This design was run with a modified .lib file in place of the original IHP SG13G2 PDK's. Gate delays, capacitances and power were changed (see the excerpt below), so these are not the results of the original IHP SG13G2. The PDK's .lef, .gds and wire RC files are unchanged.

**src/rtl/spi_master_byte_if.sv**
```systemverilog
// User-side handshake for spi_master_byte: start/busy/done plus the data bytes.
// "master" is the requesting user logic, "slave" is the SPI engine serving it.
interface spi_master_byte_if;
  logic       start;
  logic [7:0] tx_byte;
  logic       hold_nss;
  logic       abort;
  logic       busy;
  logic       done;
  logic [7:0] rx_byte;

  modport master (
    output start, tx_byte, hold_nss, abort,
    input  busy, done, rx_byte
  );

  modport slave (
    input  start, tx_byte, hold_nss, abort,
    output busy, done, rx_byte
  );
endinterface

```
**src/rtl/spi_master_byte.sv**
```systemverilog
// Mode-0, MSB-first, single-byte SPI initiator with optional nss hold for multi-byte frames.
// Every timed phase lasts HALF_PERIOD clocks; all outputs are registered.
module spi_master_byte #(
  parameter int unsigned HALF_PERIOD = 4
) (
  input  logic             clk,
  input  logic             rst,
  spi_master_byte_if.slave ctl,
  output logic             sck,
  output logic             sdo,
  input  logic             sdi,
  output logic             nss
);
  localparam int unsigned CNT_W = $clog2(HALF_PERIOD);

  typedef enum logic [2:0] {IDLE, HELD, LEAD, SCK_HI, SCK_LO, TRAIL, GAP} state_t;

  state_t           state_q, state_d;
  logic [CNT_W-1:0] cnt_q, cnt_d;
  logic [2:0]       bit_q, bit_d;
  logic [7:0]       tx_q, tx_d;
  logic [7:0]       rx_sh_q, rx_sh_d;
  logic [7:0]       rx_byte_q, rx_byte_d;
  logic             held_q, held_d;
  logic             busy_q, busy_d;
  logic             done_q, done_d;
  logic             sck_d, sdo_d, nss_d;
  logic             last, load, kill;

  assign last        = (cnt_q == CNT_W'(HALF_PERIOD - 1));
  assign ctl.busy    = busy_q;
  assign ctl.done    = done_q;
  assign ctl.rx_byte = rx_byte_q;

  always_ff @(posedge clk or posedge rst) begin
    if (rst) begin
      state_q   <= IDLE;
      cnt_q     <= '0;
      bit_q     <= '0;
      tx_q      <= '0;
      rx_sh_q   <= '0;
      rx_byte_q <= '0;
      held_q    <= 1'b0;
      busy_q    <= 1'b0;
      done_q    <= 1'b0;
      sck       <= 1'b0;
      sdo       <= 1'b0;
      nss       <= 1'b1;
    end else begin
      state_q   <= state_d;
      cnt_q     <= cnt_d;
      bit_q     <= bit_d;
      tx_q      <= tx_d;
      rx_sh_q   <= rx_sh_d;
      rx_byte_q <= rx_byte_d;
      held_q    <= held_d;
      busy_q    <= busy_d;
      done_q    <= done_d;
      sck       <= sck_d;
      sdo       <= sdo_d;
      nss       <= nss_d;
    end
  end

  always_comb begin
    state_d   = state_q;
    cnt_d     = last ? '0 : cnt_q + CNT_W'(1);
    bit_d     = bit_q;
    tx_d      = tx_q;
    rx_sh_d   = rx_sh_q;
    rx_byte_d = rx_byte_q;
    held_d    = held_q;
    busy_d    = busy_q;
    done_d    = 1'b0;
    sck_d     = sck;
    sdo_d     = sdo;
    nss_d     = nss;
    load      = 1'b0;
    kill      = 1'b0;

    case (state_q)
      IDLE: begin
        cnt_d = '0;
        sck_d = 1'b0;
        nss_d = 1'b1;
        sdo_d = 1'b0;
        load  = ctl.start;
      end
      HELD: begin
        cnt_d = '0;
        sck_d = 1'b0;
        if (ctl.start) begin
          load = 1'b1;
        end else if (ctl.abort) begin
          state_d = GAP;
          nss_d   = 1'b1;
          sdo_d   = 1'b0;
          busy_d  = 1'b1;
          held_d  = 1'b0;
        end
      end
      LEAD, SCK_LO: begin
        if (ctl.abort) begin
          kill = 1'b1;
        end else if (last) begin
          sck_d   = 1'b1;
          state_d = SCK_HI;
        end
      end
      SCK_HI: begin
        if (ctl.abort) begin
          kill = 1'b1;
        end else if (last) begin
          rx_sh_d = {rx_sh_q[6:0], sdi};
          sck_d   = 1'b0;
          if (bit_q == 3'd7) begin
            state_d = TRAIL;
          end else begin
            // next bit goes out on the falling edge, a full half-period ahead of the rise
            state_d = SCK_LO;
            sdo_d   = tx_q[6];
            tx_d    = {tx_q[6:0], 1'b0};
            bit_d   = bit_q + 3'd1;
          end
        end
      end
      TRAIL: begin
        if (ctl.abort) begin
          kill = 1'b1;
        end else if (last) begin
          rx_byte_d = rx_sh_q;
          done_d    = 1'b1;
          if (held_q) begin
            state_d = HELD;
            busy_d  = 1'b0;
          end else begin
            nss_d   = 1'b1;
            sdo_d   = 1'b0;
            state_d = GAP;
          end
        end
      end
      GAP: begin
        nss_d = 1'b1;
        sdo_d = 1'b0;
        if (last) begin
          busy_d  = 1'b0;
          state_d = IDLE;
        end
      end
      default: state_d = IDLE;
    endcase

    if (load) begin
      tx_d    = ctl.tx_byte;
      held_d  = ctl.hold_nss;
      nss_d   = 1'b0;
      sdo_d   = ctl.tx_byte[7];
      busy_d  = 1'b1;
      bit_d   = '0;
      cnt_d   = '0;
      state_d = LEAD;
    end

    if (kill) begin
      sck_d   = 1'b0;
      nss_d   = 1'b1;
      sdo_d   = 1'b0;
      held_d  = 1'b0;
      cnt_d   = '0;
      state_d = GAP;
    end
  end
endmodule
```
**src/flat_wrapper.sv**
```systemverilog
// flat-port wrapper written by rule: the top's interface ports become plain ports
module spi_master_byte_flat 
#(
  parameter int unsigned HALF_PERIOD = 4
)
  (clk, rst, sck, sdo, sdi, nss, ctl_start, ctl_tx_byte, ctl_hold_nss, ctl_abort, ctl_busy, ctl_done, ctl_rx_byte);
  spi_master_byte_if ctl_i ();
  input  logic clk;
  input  logic rst;
  output logic sck;
  output logic sdo;
  input  logic sdi;
  output logic nss;
  input wire logic [$bits(ctl_i.start)-1:0] ctl_start;
  input wire logic [$bits(ctl_i.tx_byte)-1:0] ctl_tx_byte;
  input wire logic [$bits(ctl_i.hold_nss)-1:0] ctl_hold_nss;
  input wire logic [$bits(ctl_i.abort)-1:0] ctl_abort;
  output wire logic [$bits(ctl_i.busy)-1:0] ctl_busy;
  output wire logic [$bits(ctl_i.done)-1:0] ctl_done;
  output wire logic [$bits(ctl_i.rx_byte)-1:0] ctl_rx_byte;
  assign ctl_i.start = ctl_start;
  assign ctl_i.tx_byte = ctl_tx_byte;
  assign ctl_i.hold_nss = ctl_hold_nss;
  assign ctl_i.abort = ctl_abort;
  assign ctl_busy = ctl_i.busy;
  assign ctl_done = ctl_i.done;
  assign ctl_rx_byte = ctl_i.rx_byte;
  spi_master_byte #(.HALF_PERIOD(HALF_PERIOD)) u_core (.clk(clk), .rst(rst), .ctl(ctl_i), .sck(sck), .sdo(sdo), .sdi(sdi), .nss(nss));
endmodule
```
**config.mk**
```make
export PLATFORM = ihp-sg13g2
export DESIGN_NAME = spi_master_byte_flat
export DESIGN_NICKNAME = d
export VERILOG_FILES = /design/src/rtl/spi_master_byte_if.sv /design/src/rtl/spi_master_byte.sv /design/src/flat_wrapper.sv
export SDC_FILE = /design/constraint.sdc
export NUM_CORES = 1
export LEC_CHECK = 0
export BUFFER_PORTS_ARGS = -buffer_cell sg13g2_buf_1
export CORE_ASPECT_RATIO = 0.6
export CORE_MARGIN = 18
export CORE_UTILIZATION = 30
export CTS_CLUSTER_SIZE = 4
export DETAILED_ROUTE_END_ITERATION = 8
export HOLD_SLACK_MARGIN = 0.15
export LIB_FILES = /design/modified/sg13g2_stdcell_typ_1p20V_25C.lib
export SYNTH_ARGS = -nofsm -noshare
export SYNTH_HDL_FRONTEND = slang
export SYNTH_SLANG_ARGS = --single-unit
```
**constraint.sdc**
```tcl
create_clock -name clk -period 2.5 [get_ports clk]
set_input_delay 0.75 -clock clk [delete_from_list [all_inputs] [get_ports clk]]
set_output_delay 0.75 -clock clk [all_outputs]
set_load 0.01 [all_outputs]
```
**ihp-sg13g2_excerpts/config.mk**
```make
# From ihp-sg13g2/config.mk (excerpt)
# A value set with ?= is a default, which the design's own settings replace.
export DONT_USE_CELLS += \
sg13g2_lgcp_1 \
sg13g2_sighold \
sg13g2_slgcp_1 \
sg13g2_dfrbp_2
export IO_PLACER_V ?= Metal2
export IO_PLACER_H ?= Metal3
export CORE_MARGIN ?= 17.5
export PLACE_DENSITY ?= 0.65
export MIN_ROUTING_LAYER    ?= Metal2
export MAX_ROUTING_LAYER    ?= Metal5
```
**ihp-sg13g2_excerpts/tech.lef**
```lef
# From ihp-sg13g2/lef/sg13g2_tech.lef (excerpt)
LAYER Metal2
  TYPE ROUTING ;
  DIRECTION VERTICAL ;
  PITCH 0.48 ;
  WIDTH 0.20 ;
END Metal2
LAYER Metal3
  TYPE ROUTING ;
  DIRECTION HORIZONTAL ;
  PITCH 0.42 ;
  WIDTH 0.20 ;
END Metal3
LAYER Metal4
  TYPE ROUTING ;
  DIRECTION VERTICAL ;
  PITCH 0.48 ;
  WIDTH 0.20 ;
END Metal4
LAYER Metal5
  TYPE ROUTING ;
  DIRECTION HORIZONTAL ;
  PITCH 0.42 ;
  WIDTH 0.20 ;
END Metal5
# From ihp-sg13g2/lef/sg13g2_stdcell.lef (excerpt)
SITE CoreSite
  CLASS CORE ;
  SIZE 0.48 BY 3.78 ;
END CoreSite
```
**ihp-sg13g2_excerpts/setRC.tcl**
```tcl
# From ihp-sg13g2/setRC.tcl (excerpt)
# Resistance in kohm and capacitance in pF, per um of wire. Final timing uses extracted values instead.
set_layer_rc -layer Metal2 -resistance 2.53519E-03 -capacitance 1.69121E-04
set_layer_rc -layer Metal3 -resistance 1.54329E-03 -capacitance 1.82832E-04
set_layer_rc -layer Metal4 -resistance 6.31424E-04 -capacitance 1.66454E-04
set_layer_rc -layer Metal5 -resistance 6.84051E-04 -capacitance 8.57431E-05
set_wire_rc -signal -resistance 2.07259E-03 -capacitance 1.73072E-04
set_wire_rc -clock -resistance 2.48603E-03 -capacitance 1.44812E-04
```
**ihp-sg13g2_excerpts/modified/cells.lib**
```liberty
/* Modified .lib (not the original IHP SG13G2 values) */
/* An excerpt, not the whole library; the values are the modified ones that the flow read. Cells:
   for some kinds of gate, the type with the most instances after synthesis of run 1. Some cells of
   the worst setup path after synthesis of run 1 are included. Delay tables are given for some arcs
   of that path, cut to the rows and columns near its slews and loads. Of an arc's conditions, only
   those that set its delay on the path are kept. The other tables are samples, cut to their first
   index points. Other cells, attributes and tables are omitted. */
/* /design/modified/sg13g2_stdcell_typ_1p20V_25C.lib (modified) */
library (sg13g2_stdcell_typ_1p20V_25C) {
  delay_model : table_lookup;
  capacitive_load_unit (1,pf);
  leakage_power_unit : "1pW";
  time_unit : "1ns";
  voltage_unit : "1V";
  nom_voltage : 1.2;
  power_lut_template (POWER_7x7ds1) {
    variable_1 : input_transition_time;
    variable_2 : total_output_net_capacitance;
  }
  lu_table_template (TIMING_DELAY_7x7ds1) {
    variable_1 : input_net_transition;
    variable_2 : total_output_net_capacitance;
  }
  power_lut_template (passive_POWER_7x1ds1) {
    variable_1 : input_transition_time;
  }
  cell (sg13g2_a21o_2) {
    area : 14.5152;
    pin (X) {
      direction : "output";
      function : "((A1*A2)+B1)";
      max_capacitance : 0.6;
      timing () {
        related_pin : "B1";
        timing_sense : positive_unate;
        timing_type : combinational;
        when : "(A1 * !A2)";
        cell_rise (TIMING_DELAY_7x7ds1) {
          index_1 ("0.0966, 0.174, 0.3294");
          index_2 ("0.001, 0.0468");
          values ( \
            "0.126438, 0.225848", \
            "0.158409, 0.261935", \
            "0.203989, 0.315313" \
          );
        }
      }
    }
    pin (A1) {
      direction : "input";
      capacitance : 0.00321759;
    }
    pin (A2) {
      direction : "input";
      capacitance : 0.00321054;
    }
    pin (B1) {
      direction : "input";
      capacitance : 0.00305087;
    }
  }
  cell (sg13g2_a21oi_1) {
    area : 9.072;
    cell_leakage_power : 285.048;
    pin (Y) {
      direction : "output";
      function : "!((A1*A2)+B1)";
      max_capacitance : 0.3;
    }
    pin (A1) {
      direction : "input";
      capacitance : 0.00334545;
    }
    pin (A2) {
      direction : "input";
      capacitance : 0.00338493;
    }
    pin (B1) {
      direction : "input";
      capacitance : 0.0031949;
    }
  }
  cell (sg13g2_and2_1) {
    area : 9.072;
    cell_leakage_power : 250.45;
    pin (X) {
      direction : "output";
      function : "(A*B)";
      max_capacitance : 0.3;
      timing () {
        related_pin : "A";
        timing_sense : positive_unate;
        timing_type : combinational;
        cell_rise (TIMING_DELAY_7x7ds1) {
          index_1 ("0.0186, 0.0966, 0.174");
          index_2 ("0.001, 0.0234, 0.039");
          values ( \
            "0.0729272, 0.14859, 0.196664", \
            "0.108336, 0.18507, 0.233059", \
            "0.131572, 0.209215, 0.257453" \
          );
        }
      }
    }
    pin (A) {
      direction : "input";
      capacitance : 0.00279682;
    }
    pin (B) {
      direction : "input";
      capacitance : 0.00278973;
    }
  }
  cell (sg13g2_buf_8) {
    area : 23.5872;
    cell_leakage_power : 1717.87;
    pin (X) {
      direction : "output";
      function : "A";
      max_capacitance : 2.4;
      timing () {
        related_pin : "A";
        timing_sense : positive_unate;
        timing_type : combinational;
        cell_rise (TIMING_DELAY_7x7ds1) {
          index_1 ("0.0186, 0.0966, 0.174");
          index_2 ("0.001, 0.1872");
          values ( \
            "0.079336, 0.18277", \
            "0.133023, 0.238127", \
            "0.167952, 0.275844" \
          );
        }
      }
    }
    pin (A) {
      direction : "input";
      capacitance : 0.00779486;
    }
  }
  cell (sg13g2_dfrbpq_1) {
    area : 48.9888;
    cell_leakage_power : 806.615;
    pin (Q) {
      direction : "output";
      function : "IQ";
      max_capacitance : 0.3;
      timing () {
        related_pin : "CLK";
        timing_sense : non_unate;
        timing_type : rising_edge;
        cell_rise (TIMING_DELAY_7x7ds1) {
          index_1 ("0.0186, 0.0966");
          index_2 ("0.001, 0.0234, 0.039");
          values ( \
            "0.257915, 0.365567, 0.437039", \
            "0.319907, 0.428508, 0.500171" \
          );
        }
      }
    }
    pin (CLK) {
      direction : "input";
      capacitance : 0.00271429;
      internal_power () {
        rise_power (passive_POWER_7x1ds1) {
          index_1 ("0.0186, 0.0966, 0.174");
          values ( \
            "0.0111573, 0.0107671, 0.0107938" \
          );
        }
      }
    }
    pin (D) {
      direction : "input";
      capacitance : 0.00139123;
    }
    pin (RESET_B) {
      direction : "input";
      capacitance : 0.00498493;
    }
    ff (IQ,IQN) {
      clear : "RESET_B'";
      clocked_on : "CLK";
      next_state : "D";
    }
  }
  cell (sg13g2_inv_1) {
    area : 5.4432;
    cell_leakage_power : 119.076;
    pin (Y) {
      direction : "output";
      function : "!(A)";
      max_capacitance : 0.3;
      timing () {
        related_pin : "A";
        timing_sense : negative_unate;
        timing_type : combinational;
        cell_rise (TIMING_DELAY_7x7ds1) {
          index_1 ("0.0186, 0.0966, 0.174");
          index_2 ("0.001, 0.0234, 0.039");
          values ( \
            "0.0277623, 0.114611, 0.172985", \
            "0.0537751, 0.171962, 0.232662", \
            "0.0667701, 0.217391, 0.28517" \
          );
        }
      }
    }
    pin (A) {
      direction : "input";
      capacitance : 0.00255203;
    }
  }
  cell (sg13g2_mux2_1) {
    area : 18.144;
    cell_leakage_power : 598.604;
    pin (X) {
      direction : "output";
      function : "(!S*A0)+(S*A1)";
      max_capacitance : 0.3;
      timing () {
        related_pin : "A0";
        timing_sense : positive_unate;
        timing_type : combinational;
        cell_rise (TIMING_DELAY_7x7ds1) {
          index_1 ("0.0186, 0.0966, 0.174");
          index_2 ("0.001, 0.0234, 0.039");
          values ( \
            "0.0894269, 0.169364, 0.21961", \
            "0.129626, 0.209939, 0.260294", \
            "0.156981, 0.238305, 0.288822" \
          );
        }
      }
      internal_power () {
        related_pin : "S";
        rise_power (POWER_7x7ds1) {
          index_1 ("0.0186, 0.0966");
          index_2 ("0.001, 0.0234");
          values ( \
            "0.00707988, 0.00737675", \
            "0.00700864, 0.00729045" \
          );
        }
      }
    }
    pin (A0) {
      direction : "input";
      capacitance : 0.00247469;
    }
    pin (A1) {
      direction : "input";
      capacitance : 0.0025673;
    }
    pin (S) {
      direction : "input";
      capacitance : 0.00449478;
    }
  }
  cell (sg13g2_nand2_1) {
    area : 7.2576;
    cell_leakage_power : 190.115;
    pin (Y) {
      direction : "output";
      function : "!(A*B)";
      max_capacitance : 0.3;
    }
    pin (A) {
      direction : "input";
      capacitance : 0.0031168;
    }
    pin (B) {
      direction : "input";
      capacitance : 0.00321637;
    }
  }
  cell (sg13g2_nand2b_1) {
    area : 9.072;
    pin (Y) {
      direction : "output";
      function : "!(!A_N*B)";
      max_capacitance : 0.3;
      timing () {
        related_pin : "A_N";
        timing_sense : positive_unate;
        timing_type : combinational;
        cell_fall (TIMING_DELAY_7x7ds1) {
          index_1 ("0.0186, 0.0966");
          index_2 ("0.001, 0.0234, 0.039");
          values ( \
            "0.0751804, 0.190423, 0.267318", \
            "0.11383, 0.229784, 0.306864" \
          );
        }
      }
    }
    pin (A_N) {
      direction : "input";
      capacitance : 0.00242155;
    }
    pin (B) {
      direction : "input";
      capacitance : 0.0032674;
    }
  }
  cell (sg13g2_nor2b_1) {
    area : 9.072;
    pin (Y) {
      direction : "output";
      function : "!(A+!B_N)";
      max_capacitance : 0.3;
      timing () {
        related_pin : "B_N";
        timing_sense : positive_unate;
        timing_type : combinational;
        cell_fall (TIMING_DELAY_7x7ds1) {
          index_1 ("0.0966, 0.174, 0.3294");
          index_2 ("0.001, 0.0234");
          values ( \
            "0.172646, 0.275816", \
            "0.211411, 0.316415", \
            "0.265159, 0.375073" \
          );
        }
      }
    }
    pin (A) {
      direction : "input";
      capacitance : 0.00225108;
    }
    pin (B_N) {
      direction : "input";
      capacitance : 0.00174477;
    }
  }
  cell (sg13g2_nor3_1) {
    area : 9.072;
    cell_leakage_power : 213.939;
    pin (Y) {
      direction : "output";
      function : "!(A+B+C)";
      max_capacitance : 0.3;
    }
    pin (A) {
      direction : "input";
      capacitance : 0.00231845;
    }
    pin (B) {
      direction : "input";
      capacitance : 0.00232714;
    }
    pin (C) {
      direction : "input";
      capacitance : 0.00223205;
    }
  }
  cell (sg13g2_nor3_2) {
    area : 16.3296;
    pin (Y) {
      direction : "output";
      function : "!(A+B+C)";
      max_capacitance : 0.6;
      timing () {
        related_pin : "C";
        timing_sense : negative_unate;
        timing_type : combinational;
        cell_rise (TIMING_DELAY_7x7ds1) {
          index_1 ("0.0186, 0.0966, 0.174");
          index_2 ("0.001, 0.0468, 0.078");
          values ( \
            "0.0865771, 0.474094, 0.730719", \
            "0.130016, 0.528909, 0.786875", \
            "0.156689, 0.586148, 0.844008" \
          );
        }
      }
    }
    pin (A) {
      direction : "input";
      capacitance : 0.00443496;
    }
    pin (B) {
      direction : "input";
      capacitance : 0.00442889;
    }
    pin (C) {
      direction : "input";
      capacitance : 0.00429032;
    }
  }
  cell (sg13g2_o21ai_1) {
    area : 9.072;
    cell_leakage_power : 192.493;
    pin (Y) {
      direction : "output";
      function : "!((A1+A2)*B1)";
      max_capacitance : 0.3;
      timing () {
        related_pin : "A1";
        timing_sense : negative_unate;
        timing_type : combinational;
        cell_fall (TIMING_DELAY_7x7ds1) {
          index_1 ("0.0186, 0.0966");
          index_2 ("0.001, 0.0234");
          values ( \
            "0.0593187, 0.180972", \
            "0.0937116, 0.22599" \
          );
        }
      }
      internal_power () {
        related_pin : "B1";
        rise_power (POWER_7x7ds1) {
          index_1 ("0.0186, 0.0966, 0.174");
          index_2 ("0.001, 0.0234");
          values ( \
            "0.00162257, 0.00211461", \
            "0.00147563, 0.00188848", \
            "0.00161769, 0.00174989" \
          );
        }
      }
    }
    pin (A1) {
      direction : "input";
      capacitance : 0.00377614;
    }
    pin (A2) {
      direction : "input";
      capacitance : 0.00374147;
    }
    pin (B1) {
      direction : "input";
      capacitance : 0.00359479;
    }
  }
  cell (sg13g2_or2_1) {
    area : 9.072;
    cell_leakage_power : 195.321;
    pin (X) {
      direction : "output";
      function : "(A+B)";
      max_capacitance : 0.3;
      timing () {
        related_pin : "A";
        timing_sense : positive_unate;
        timing_type : combinational;
        cell_rise (TIMING_DELAY_7x7ds1) {
          index_1 ("0.0186, 0.0966, 0.174");
          index_2 ("0.001, 0.0234, 0.039");
          values ( \
            "0.057494, 0.124788, 0.169089", \
            "0.095401, 0.163229, 0.207584", \
            "0.119847, 0.188561, 0.232875" \
          );
        }
      }
    }
    pin (A) {
      direction : "input";
      capacitance : 0.00222187;
    }
    pin (B) {
      direction : "input";
      capacitance : 0.00206741;
    }
  }
  cell (sg13g2_xnor2_1) {
    area : 14.5152;
    cell_leakage_power : 346.685;
    pin (Y) {
      direction : "output";
      function : "!(A^B)";
      max_capacitance : 0.3;
      timing () {
        related_pin : "A";
        timing_sense : non_unate;
        timing_type : combinational;
        cell_rise (TIMING_DELAY_7x7ds1) {
          index_1 ("0.0186, 0.0966");
          index_2 ("0.001, 0.0234");
          values ( \
            "0.101721, 0.348596", \
            "0.153224, 0.40875" \
          );
        }
      }
    }
    pin (A) {
      direction : "input";
      capacitance : 0.00500339;
    }
    pin (B) {
      direction : "input";
      capacitance : 0.0045286;
    }
  }
}
```
(results with the modified .lib)
# The excerpt's cells in the synthesized netlist of run 1
# synth_cells_by_type
cell_type	count	total_area_um2
dfrbpq_1	37	1812.6
o21ai_1	21	190.5
mux2_1	19	344.7
a21oi_1	13	117.9
nand2_1	13	94.3
inv_1	10	54.4
nor3_1	6	54.4
and2_1	5	45.4
nand2b_1	5	45.4
or2_1	5	45.4
nor2b_1	4	36.3
buf_8	3	70.8
nor3_2	2	32.7
xnor2_1	2	29.0
a21o_2	1	14.5
other types (14)	40	404.5
total	186	3392.8

# Worst setup path after synthesis of run 1, arc by arc
# Ideal clock, no wire load.
# synth_path_start
kind	in2reg
port_arrival_ns	0.7500
# synth_arcs
cell_type	arc	edge_in_out	input_slew_ns	fanout	load_pF	arc_delay_ns	t_out_ns
nand2b_1	A_N -> Y	fall -> fall	0.0000	5	0.0128	0.1267	0.8767
nor2b_1	B_N -> Y	fall -> fall	0.1100	1	0.0042	0.1940	1.0706
nor3_2	C -> Y	fall -> rise	0.0803	5	0.0157	0.2483	1.3190
a21o_2	B1 -> X	rise -> rise	0.2616	2	0.0078	0.2000	1.5190
o21ai_1	A1 -> Y	rise -> fall	0.0595	1	0.0014	0.0796	1.5986
# synth_path_end
arrival_time_ns	1.5986
required_time_ns	2.2889
slack_ns	0.6903

(results with the modified .lib)
==> flow_metrics.env, run 1 <==
export IMPL_viasPerCell=6.05
export IMPL_drive_above_1_share=0.0769
export IMPL_synth_simple_area_share=0.177
export IMPL_syn_area_um2=3390
export IMPL_yosysSeqAreaShare=0.534
export IMPL_synth_xor_area_frac=0.00856
export IMPL_synth_top_area_frac=0.534
export IMPL_total_power_uw=1830
export IMPL_drv_fanout=0
export IMPL_synth_area_leaders="dfrbpq_1 (53%), mux2_1 (10%), o21ai_1 (5.6%)"
export IMPL_portBuffers=26
export IMPL_cts_tree="done"
export IMPL_setup_viol=0
export IMPL_num_rows=21
export IMPL_ir_worst_vdd_uv=2060
export IMPL_hold_path_class="reg -> reg"
export IMPL_place_congestion=0.510
export IMPL_die_h_um=118
export IMPL_io_pins=27
export IMPL_dr_total_vias=1416
export IMPL_synth_compound_area_share=0.119
export IMPL_outcome="finished, final reports clean"
export IMPL_start_kind="flop"
export IMPL_synth_nets=200
export IMPL_leakagePower_uw=1.05
export IMPL_synth_comb_area_leader="simple AND/OR/NAND/NOR gates"
export IMPL_drv_slew=0
export IMPL_critPathRequiredTime_ns=2.65
export IMPL_r2r_slack_ns=0.57
export IMPL_grt_max_degree=9
export IMPL_arrival_ns=2.08
export IMPL_synth_cell_types=29
export IMPL_rsz0062_at_grt="no"
export IMPL_cts_resized=0
export IMPL_yosys_mux_area_fraction=0.102
export IMPL_ys_warn_count=1
export IMPL_crit_path_end_kind="flop"
export IMPL_placed_area_um2=3600
export IMPL_start_util=0.312
export IMPL_fmax_ghz=0.518
export IMPL_fin_setup_tns_ns=0
export IMPL_core_area_um2=10900
export IMPL_crit_fanout=8
export IMPL_final_hold_viol_count=0
export IMPL_clkTransAtPathRegs_ns=0.06
export IMPL_finalHoldWorstSlack_ns=0.473
export IMPL_cts_buffers=9
export IMPL_critical_path_class="reg -> reg"
export IMPL_insertion_delay_ns=0.34
export IMPL_nets=247
export IMPL_tightest_slew_ns=0.444
export IMPL_worst_path_buf_inv=2
export IMPL_ant_nets=0
export IMPL_post_cts_setup_buffer_count=0
export IMPL_antenna_found_initial=0
export IMPL_wl_per_cell_um=25.8
export IMPL_drt_iter0_markers=131
export IMPL_grt_pass1_vias=1554
export IMPL_num_tap_cells=0
export IMPL_synth_area_per_cell_um2=18.2
export IMPL_syn_inst=186
export IMPL_ys_flop_type="dfrbpq_1"
export IMPL_cp_slowest_cell="dfrbpq_1"
export IMPL_syn_to_final_growth_pct=10.3
export IMPL_slew_headroom=0.823
export IMPL_dieArea_um2=20500
export IMPL_fin_cells=234
export IMPL_cts_hold_buf=0
export IMPL_critPathTopFamily="buffers and inverters"
export IMPL_antenna_cells=0
export IMPL_synth_top_area_cell="dfrbpq_1"
export IMPL_yosysMostFrequentCell="dfrbpq_1"
export IMPL_drt_total_wl_mm=6.03
export IMPL_fin_crit_ns=1.93
export IMPL_overflow=0
export IMPL_drc=0
export IMPL_die_w_um=173
export IMPL_htreeDepth=3
export IMPL_max_cap_violations=0
export IMPL_cts_root_buffer="buf_4"
export IMPL_place_inst=222
export IMPL_cpPeakStageDelay_ns=0.40
export IMPL_hpwl_mm=4.67
export IMPL_cts_buffer_depth=2
export IMPL_p_per_area_nw_per_um2=488
export IMPL_crit_chain="buf_1 > nor2_2 > nand4_1 > buf_1 > mux2_1 > mux2_1"
export IMPL_first_pass_iters=4
export IMPL_min_period_over_period=0.772
export IMPL_final_cell_area_um2=3740
export IMPL_cts_sinks=37
export IMPL_ys_ff_latch=37
export IMPL_grt_pass1_wl_mm=9.81
export IMPL_fin_skew_ns=0.00937
export IMPL_ys_top_cells_by_count="dfrbpq_1 (37), o21ai_1 (21), mux2_1 (19)"
export IMPL_grtUsageTotal=0.0432
worst paths after layout:
path                              startpoint           endpoint  cells after the start
max                        u_core.state_q[2]     u_core.tx_q[1]                      6
min                           u_core.tx_q[0]     u_core.tx_q[0]                      2
max reg2reg                u_core.state_q[2]     u_core.tx_q[1]                      6
min reg2reg                   u_core.tx_q[0]     u_core.tx_q[0]                      2
max in group asynchronous                rst  u_core.rx_sh_q[5]                      3
min in group asynchronous                rst  u_core.rx_sh_q[7]                      2
cell families after synthesis:
group                  count (synthesis)
AO/OA/AOI/OAI                         42
XOR/XNOR                               2
buffers and inverters                 20
flip-flops                            37
multiplexers                          19
AND/OR/NAND/NOR                       66
area by class of cell:
| type | count | area (um^2) |
|---|---|---|
| sequential | 37 | 1810 |
| timing repair buffer | 45 | 343 |
| inverter | 11 | 61.7 |
| fill | 714 | 7120 |
| multi-input combinational | 129 | 1380 |
| clock inverter | 3 | 16.3 |
| clock buffer | 9 | 131 |
metrics by stage:
stage	setup slack, ns	utilization
6_report	0.570	0.345
3_5_place_dp	0.249	0.331
3_3_place_gp	0.293	0.331
4_1_cts	0.557	0.345
5_1_grt	0.331	0.345
2_1_floorplan	0.445	-
placed cells by master, fill, tap and decap left out, drive strengths merged:
master	netlist	routed
nand3b	2	2
mux2	19	19
nor2	8	8
nand3	12	12
nand4	1	1
nor2b	5	5
and3	1	1
xnor2	2	2
and2	5	5
buf	9	54
a22oi	4	4
nor3	8	8
nand2	13	13
nand2b	5	5
inv	11	14
a21o	4	4
dfrbpq	37	37
o21ai	21	21
or2	6	6
a21oi	13	13
per-layer routing:
layer,share of wire,vias to the layer above,wire length [um],GRT usage
Metal5,0,-,0,0
Metal4,0.0070,0,42,0
Metal3,0.56,12,3400,0.0842
Metal2,0.43,640,2580,0.0886
Metal1,-,764,-,-
where the power goes:
part	total (uW)	switching, uW	internal (uW)
clock	303	133	169
combinational	462	273	189
sequential	1060	64.0	997
total	1830	470	1350
worst min-delay path, stage by stage (launching register included):
cell	delay (ns)
dfrbpq_1	0.31
nand3_1	0.05
o21ai_1	0.06
sequential cells by signal (all words and copies together), names as in the netlist:
signal	flops
u_core.tx_q	7
u_core.ctl.rx_byte	8
u_core.held_q	1
u_core.nss	1
u_core.sck	1
u_core.bit_q	3
u_core.ctl.done	1
u_core.cnt_q	2
u_core.ctl.busy	1
u_core.state_q	3
u_core.sdo	1
u_core.rx_sh_q	8
Note: power is estimated with default switching activity, not from simulation.
==> run 2: changes to the inputs <==
Clock period 2.5 ns to 2 ns, I/O delays scaled along.
(results with the modified .lib)
==> run 2 against run 1 <==
Global-route usage up 0.058 points. Worst setup slack worse by 0.33 ns. Register-to-register slack worse by 0.33 ns. First-iteration DRC count down 13%. Hold slack better by 0.0049 ns. Largest cell class unchanged. Clock power up 27%.
==> flow_metrics.env, run 2 (synthesis results as in run 1) <==
export IMPL_io_pins=27
export IMPL_finalHoldWorstSlack_ns=0.478
export IMPL_max_cap_violations=0
export IMPL_setup_viol=0
export IMPL_cts_buffer_depth=2
export IMPL_outcome="finished, final reports clean"
export IMPL_place_congestion=0.485
export IMPL_antenna_found_initial=0
export IMPL_antenna_cells=0
export IMPL_portBuffers=26
export IMPL_core_area_um2=10900
export IMPL_start_util=0.312
export IMPL_place_inst=233
export IMPL_overflow=0
export IMPL_cts_resized=0
export IMPL_final_hold_viol_count=0
export IMPL_swShare=0.259
export IMPL_ir_worst_vdd_uv=4670
export IMPL_worst_path_buf_inv=3
export IMPL_grt_pass1_vias=1605
export IMPL_num_tap_cells=0
export IMPL_pwr_share_clk=0.166
export IMPL_start_kind="flop"
export IMPL_post_cts_setup_buffer_count=0
export IMPL_fin_setup_tns_ns=0
export IMPL_crit_start="u_core.state_q[2]"
export IMPL_n_fill_cell=698
export IMPL_cts_tree="done"
export IMPL_pre_cts_ws_ns=0.0363
export IMPL_drt_total_wl_mm=5.95
export IMPL_arrival_ns=1.89
export IMPL_die_h_um=118
export IMPL_hold_path_class="reg -> reg"
export IMPL_fin_skew_ns=0.0107
export IMPL_switchingPower_uw=601
export IMPL_cp_slowest_cell="dfrbpq_1"
export IMPL_hpwl_mm=4.70
export IMPL_dieArea_um2=20500
export IMPL_fin_crit_ns=1.76
export IMPL_drive_above_1_share=0.106
export IMPL_final_common_cell="buf_1"
export IMPL_p_per_area_nw_per_um2=603
export IMPL_critPathRequiredTime_ns=2.13
export IMPL_grt_max_degree=9
export IMPL_leakagePower_uw=1.05
export IMPL_num_rows=21
export IMPL_cpPeakStageDelay_ns=0.40
export IMPL_drc=0
export IMPL_viasPerCell=5.87
export IMPL_cts_buffers=9
export IMPL_cts_root_buffer="buf_4"
export IMPL_cp_common_cell="buf_2"
export IMPL_rsz0062_at_grt="no"
export IMPL_crit_path_end_kind="flop"
export IMPL_grt_pass1_wl_mm=10.0
export IMPL_insertion_delay_ns=0.33
export IMPL_slew_headroom=0.829
export IMPL_clkTransAtPathRegs_ns=0.07
export IMPL_critical_path_class="reg -> reg"
export IMPL_dr_total_vias=1437
export IMPL_critPathTopFamily="buffers and inverters"
export IMPL_seqPwrFrac=0.569
export IMPL_die_w_um=173
export IMPL_nets=258
export IMPL_layout_setup_ws_ns=0.244
export IMPL_drv_slew=0
export IMPL_final_util=0.355
export IMPL_cts_sinks=37
export IMPL_cts_hold_buf=0
export IMPL_fin_cells=245
export IMPL_min_period_over_period=0.878
export IMPL_ant_nets=0
export IMPL_grtUsageTotal=0.0438
export IMPL_worstHoldStart="u_core.tx_q[5]"
export IMPL_crit_fanout=7
export IMPL_drv_fanout=0
export IMPL_timing_rr_start="u_core.state_q[2]"
export IMPL_intPower_uw=1720
export IMPL_tightest_slew_ns=0.428
export IMPL_htreeDepth=3
export IMPL_crit_chain="buf_2 > buf_2 > inv_1 > nor2_1 > o21ai_1 > nand3b_1 > a21o_1"
export IMPL_layout_common_cells="buf_1 (47), dfrbpq_1 (37), o21ai_1 (21)"
export IMPL_wl_per_cell_um=24.3
export IMPL_first_pass_iters=4
export IMPL_drt_iter0_markers=114
export IMPL_power_frac_comb=0.266
export IMPL_fmax_ghz=0.570
export IMPL_syn_to_final_growth_pct=13.5
[run 2: cell count changes in the layout (fill, tap and decap cells not counted), sizes merged]
cell,change
buf,+11
[run 2: worst paths after layout]
| path | end | slack [ns] | cells past startpoint |
|---|---|---|---|
| max reg2reg | u_core.nss | 0.24 | 7 |
| max | u_core.nss | 0.24 | 7 |
| min in group asynchronous | u_core.rx_sh_q[7] | 0.73 | 2 |
| min | u_core.tx_q[5] | 0.48 | 2 |
| min reg2reg | u_core.tx_q[5] | 0.48 | 2 |
| max in group asynchronous | u_core.rx_sh_q[0] | 0.83 | 3 |
[run 2: area by class of cell]
type	instances	area, um^2	area share
clock buffer	9	131	0.0339
timing repair buffer	56	452	0.117
sequential	37	1810	0.471
multi-input combinational	129	1380	0.358
clock inverter	3	16.3	0.00424
inverter	11	61.7	0.0160
[run 2: metal layers]
layer	routed length (um)	vias up	part of all wire	GRT usage
Metal5	0	-	0	0
Metal1	-	786	-	-
Metal3	3320	6	0.56	0.0839
Metal2	2600	645	0.44	0.0918
Metal4	34	0	0.0057	0
[run 2: per-stage QoR]
stage	instance area, um^2	power (uW)
global route	3850	2460
detailed placement	3710	1950
finish	3850	2320
global placement	3710	1950
CTS	3850	2330
floorplan	3390	1800
[run 2: power groups by stage]
stage	Combinational, uW	Clock [uW]	Sequential [uW]
after floorplan	481	0	1320
after global placement	608	0	1340
after detailed placement	609	0	1340
after CTS	613	394	1320
after global routing	692	425	1340
final	617	385	1320
[run 2: worst min-delay path, cell delays in order (launching register included)]
cell and delay [ns]:
dfrbpq_1 0.29, inv_1 0.06, a21oi_1 0.08
==> run 3: changes to the inputs <==
Settings changed: RECOVER_POWER set to 50.
Clock period 2 ns to 1.95 ns, I/O delays scaled along.
(results with the modified .lib)
==> run 3 against run 2 <==
Critical path type unchanged. Fmax decreased by 0.91%. Critical endpoint is now u_core.sck. Highest routed layer unchanged. Largest cell class unchanged. Count of clock-buffer cells in the layout unchanged. Via count increased by 0.63%. First-iteration DRC count decreased by 27%. Routed wire length increased by 0.27%.
==> flow_metrics.env, run 3 (synthesis results as in run 1) <==
export IMPL_pwr_share_clk=0.163
export IMPL_drt_total_wl_mm=5.96
export IMPL_drc=0
export IMPL_dr_total_vias=1446
export IMPL_switchingPower_uw=613
export IMPL_cts_buffer_depth=2
export IMPL_drive_above_1_share=0.103
export IMPL_die_w_um=173
export IMPL_die_h_um=118
export IMPL_crit_fanout=8
export IMPL_hold_path_class="reg -> reg"
export IMPL_crit_path_end_kind="flop"
export IMPL_drv_fanout=0
export IMPL_critPathRequiredTime_ns=2.06
export IMPL_syn_to_final_growth_pct=12.4
export IMPL_grtUsageTotal=0.0435
export IMPL_layout_common_cells="buf_1 (45), dfrbpq_1 (37), o21ai_1 (21)"
export IMPL_fin_skew_ns=0.00812
export IMPL_start_util=0.312
export IMPL_worst_path_buf_inv=2
export IMPL_post_cts_setup_buffer_count=0
export IMPL_overflow=0
export IMPL_gr_usage_metal4=0
export IMPL_total_power_uw=2380
export IMPL_clkTransAtPathRegs_ns=0.06
export IMPL_crit_chain="buf_2 > buf_1 > xnor2_1 > nor2_1 > a22oi_1 > o21ai_1"
export IMPL_fin_crit_ns=1.77
export IMPL_critPathTopFamily="buffers and inverters"
export IMPL_setup_viol=0
export IMPL_dieArea_um2=20500
export IMPL_cpPeakStageDelay_ns=0.43
export IMPL_rsz0062_at_grt="no"
export IMPL_cts_sinks=37
export IMPL_cts_hold_buf=0
export IMPL_place_congestion=0.487
export IMPL_antenna_cells=0
export IMPL_antenna_found_initial=0
export IMPL_wl_per_cell_um=24.6
export IMPL_nets=255
export IMPL_grt_pass1_wl_mm=9.82
export IMPL_cts_tree="done"
export IMPL_final_common_cell="buf_1"
export IMPL_leakagePower_uw=1.05
export IMPL_insertion_delay_ns=0.34
export IMPL_htreeDepth=3
export IMPL_swShare=0.258
export IMPL_grt_max_degree=9
export IMPL_cp_slowest_cell="dfrbpq_1"
export IMPL_num_tap_cells=0
export IMPL_cts_buffers=9
export IMPL_fmax_ghz=0.564
export IMPL_cts_root_buffer="buf_4"
export IMPL_fin_setup_tns_ns=0
export IMPL_max_cap_violations=0
export IMPL_viasPerCell=5.98
export IMPL_grt_pass1_vias=1606
export IMPL_core_area_um2=10900
export IMPL_finalHoldWorstSlack_ns=0.479
export IMPL_start_kind="flop"
export IMPL_tightest_slew_ns=0.395
export IMPL_drv_slew=0
export IMPL_use_metal3=0.0867
export IMPL_intPower_uw=1760
export IMPL_io_pins=27
export IMPL_cts_resized=0
export IMPL_grt_util_metal2=0.0868
export IMPL_slew_headroom=0.843
export IMPL_power_frac_comb=0.265
export IMPL_top_usage_layer="Metal2"
export IMPL_drt_iter0_markers=83
export IMPL_num_rows=21
export IMPL_critical_path_class="reg -> reg"
export IMPL_min_period_over_period=0.909
export IMPL_seqPwrFrac=0.572
export IMPL_ant_nets=0
export IMPL_ir_worst_vdd_uv=2920
export IMPL_arrival_ns=1.88
export IMPL_final_hold_viol_count=0
export IMPL_p_per_area_nw_per_um2=624
export IMPL_outcome="finished, final reports clean"
export IMPL_portBuffers=26
export IMPL_first_pass_iters=3
export IMPL_hpwl_mm=4.76
export IMPL_r2r_slack_ns=0.18
[run 3: changes by cell type in the layout (fill, tap and decap cells not counted)]
cell	delta
buf_1	-2
buf_8	-1
[run 3: layout make-up]
cell class / count / area, um^2
fill: 713 / 7050
multi-input combinational: 129 / 1380
inverter: 11 / 61.7
clock buffer: 9 / 131
clock inverter: 3 / 16.3
timing repair buffer: 53 / 414
sequential: 37 / 1810
[run 3: path summary, 6_finish.rpt]
kind,startpoint,end,cells past startpoint
max,u_core.state_q[2],u_core.sck,6
min,u_core.tx_q[0],u_core.tx_q[0],2
max reg2reg,u_core.state_q[2],u_core.sck,6
min reg2reg,u_core.tx_q[0],u_core.tx_q[0],2
max in group asynchronous,rst,u_core.tx_q[4],4
min in group asynchronous,rst,u_core.bit_q[1],2
[run 3: through the flow]
step / cells / setup slack, ns / instance area, um^2 / util
after detailed placement: 230 / 0.0168 / 3710 / 0.342
after floorplan: 186 / 0.0602 / 3390 / -
final: 242 / 0.178 / 3810 / 0.351
after global placement: 230 / 0.0289 / 3710 / 0.342
after CTS: 242 / 0.156 / 3860 / 0.356
after global routing: 242 / 0.0213 / 3810 / 0.351
[run 3: worst reg2reg max path, stage delays in order, from the launching register on]
cell,delay (ns)
dfrbpq_1,0.43
buf_2,0.26
buf_1,0.22
xnor2_1,0.20
nor2_1,0.17
a22oi_1,0.13
o21ai_1,0.13
[run 3: layer usage]
layer,share of wire,routed length [um]
Metal4,0.0047,28
Metal3,0.58,3430
Metal5,0,0
Metal2,0.42,2500
[run 3: power by group through the flow]
stage | Combinational (uW) | Sequential, uW | Clock, uW
after floorplan | 493 | 1350 | 0
after global routing | 714 | 1380 | 437
after detailed placement | 635 | 1380 | 0
after global placement | 621 | 1380 | 0
after CTS | 637 | 1360 | 396
final | 631 | 1360 | 387
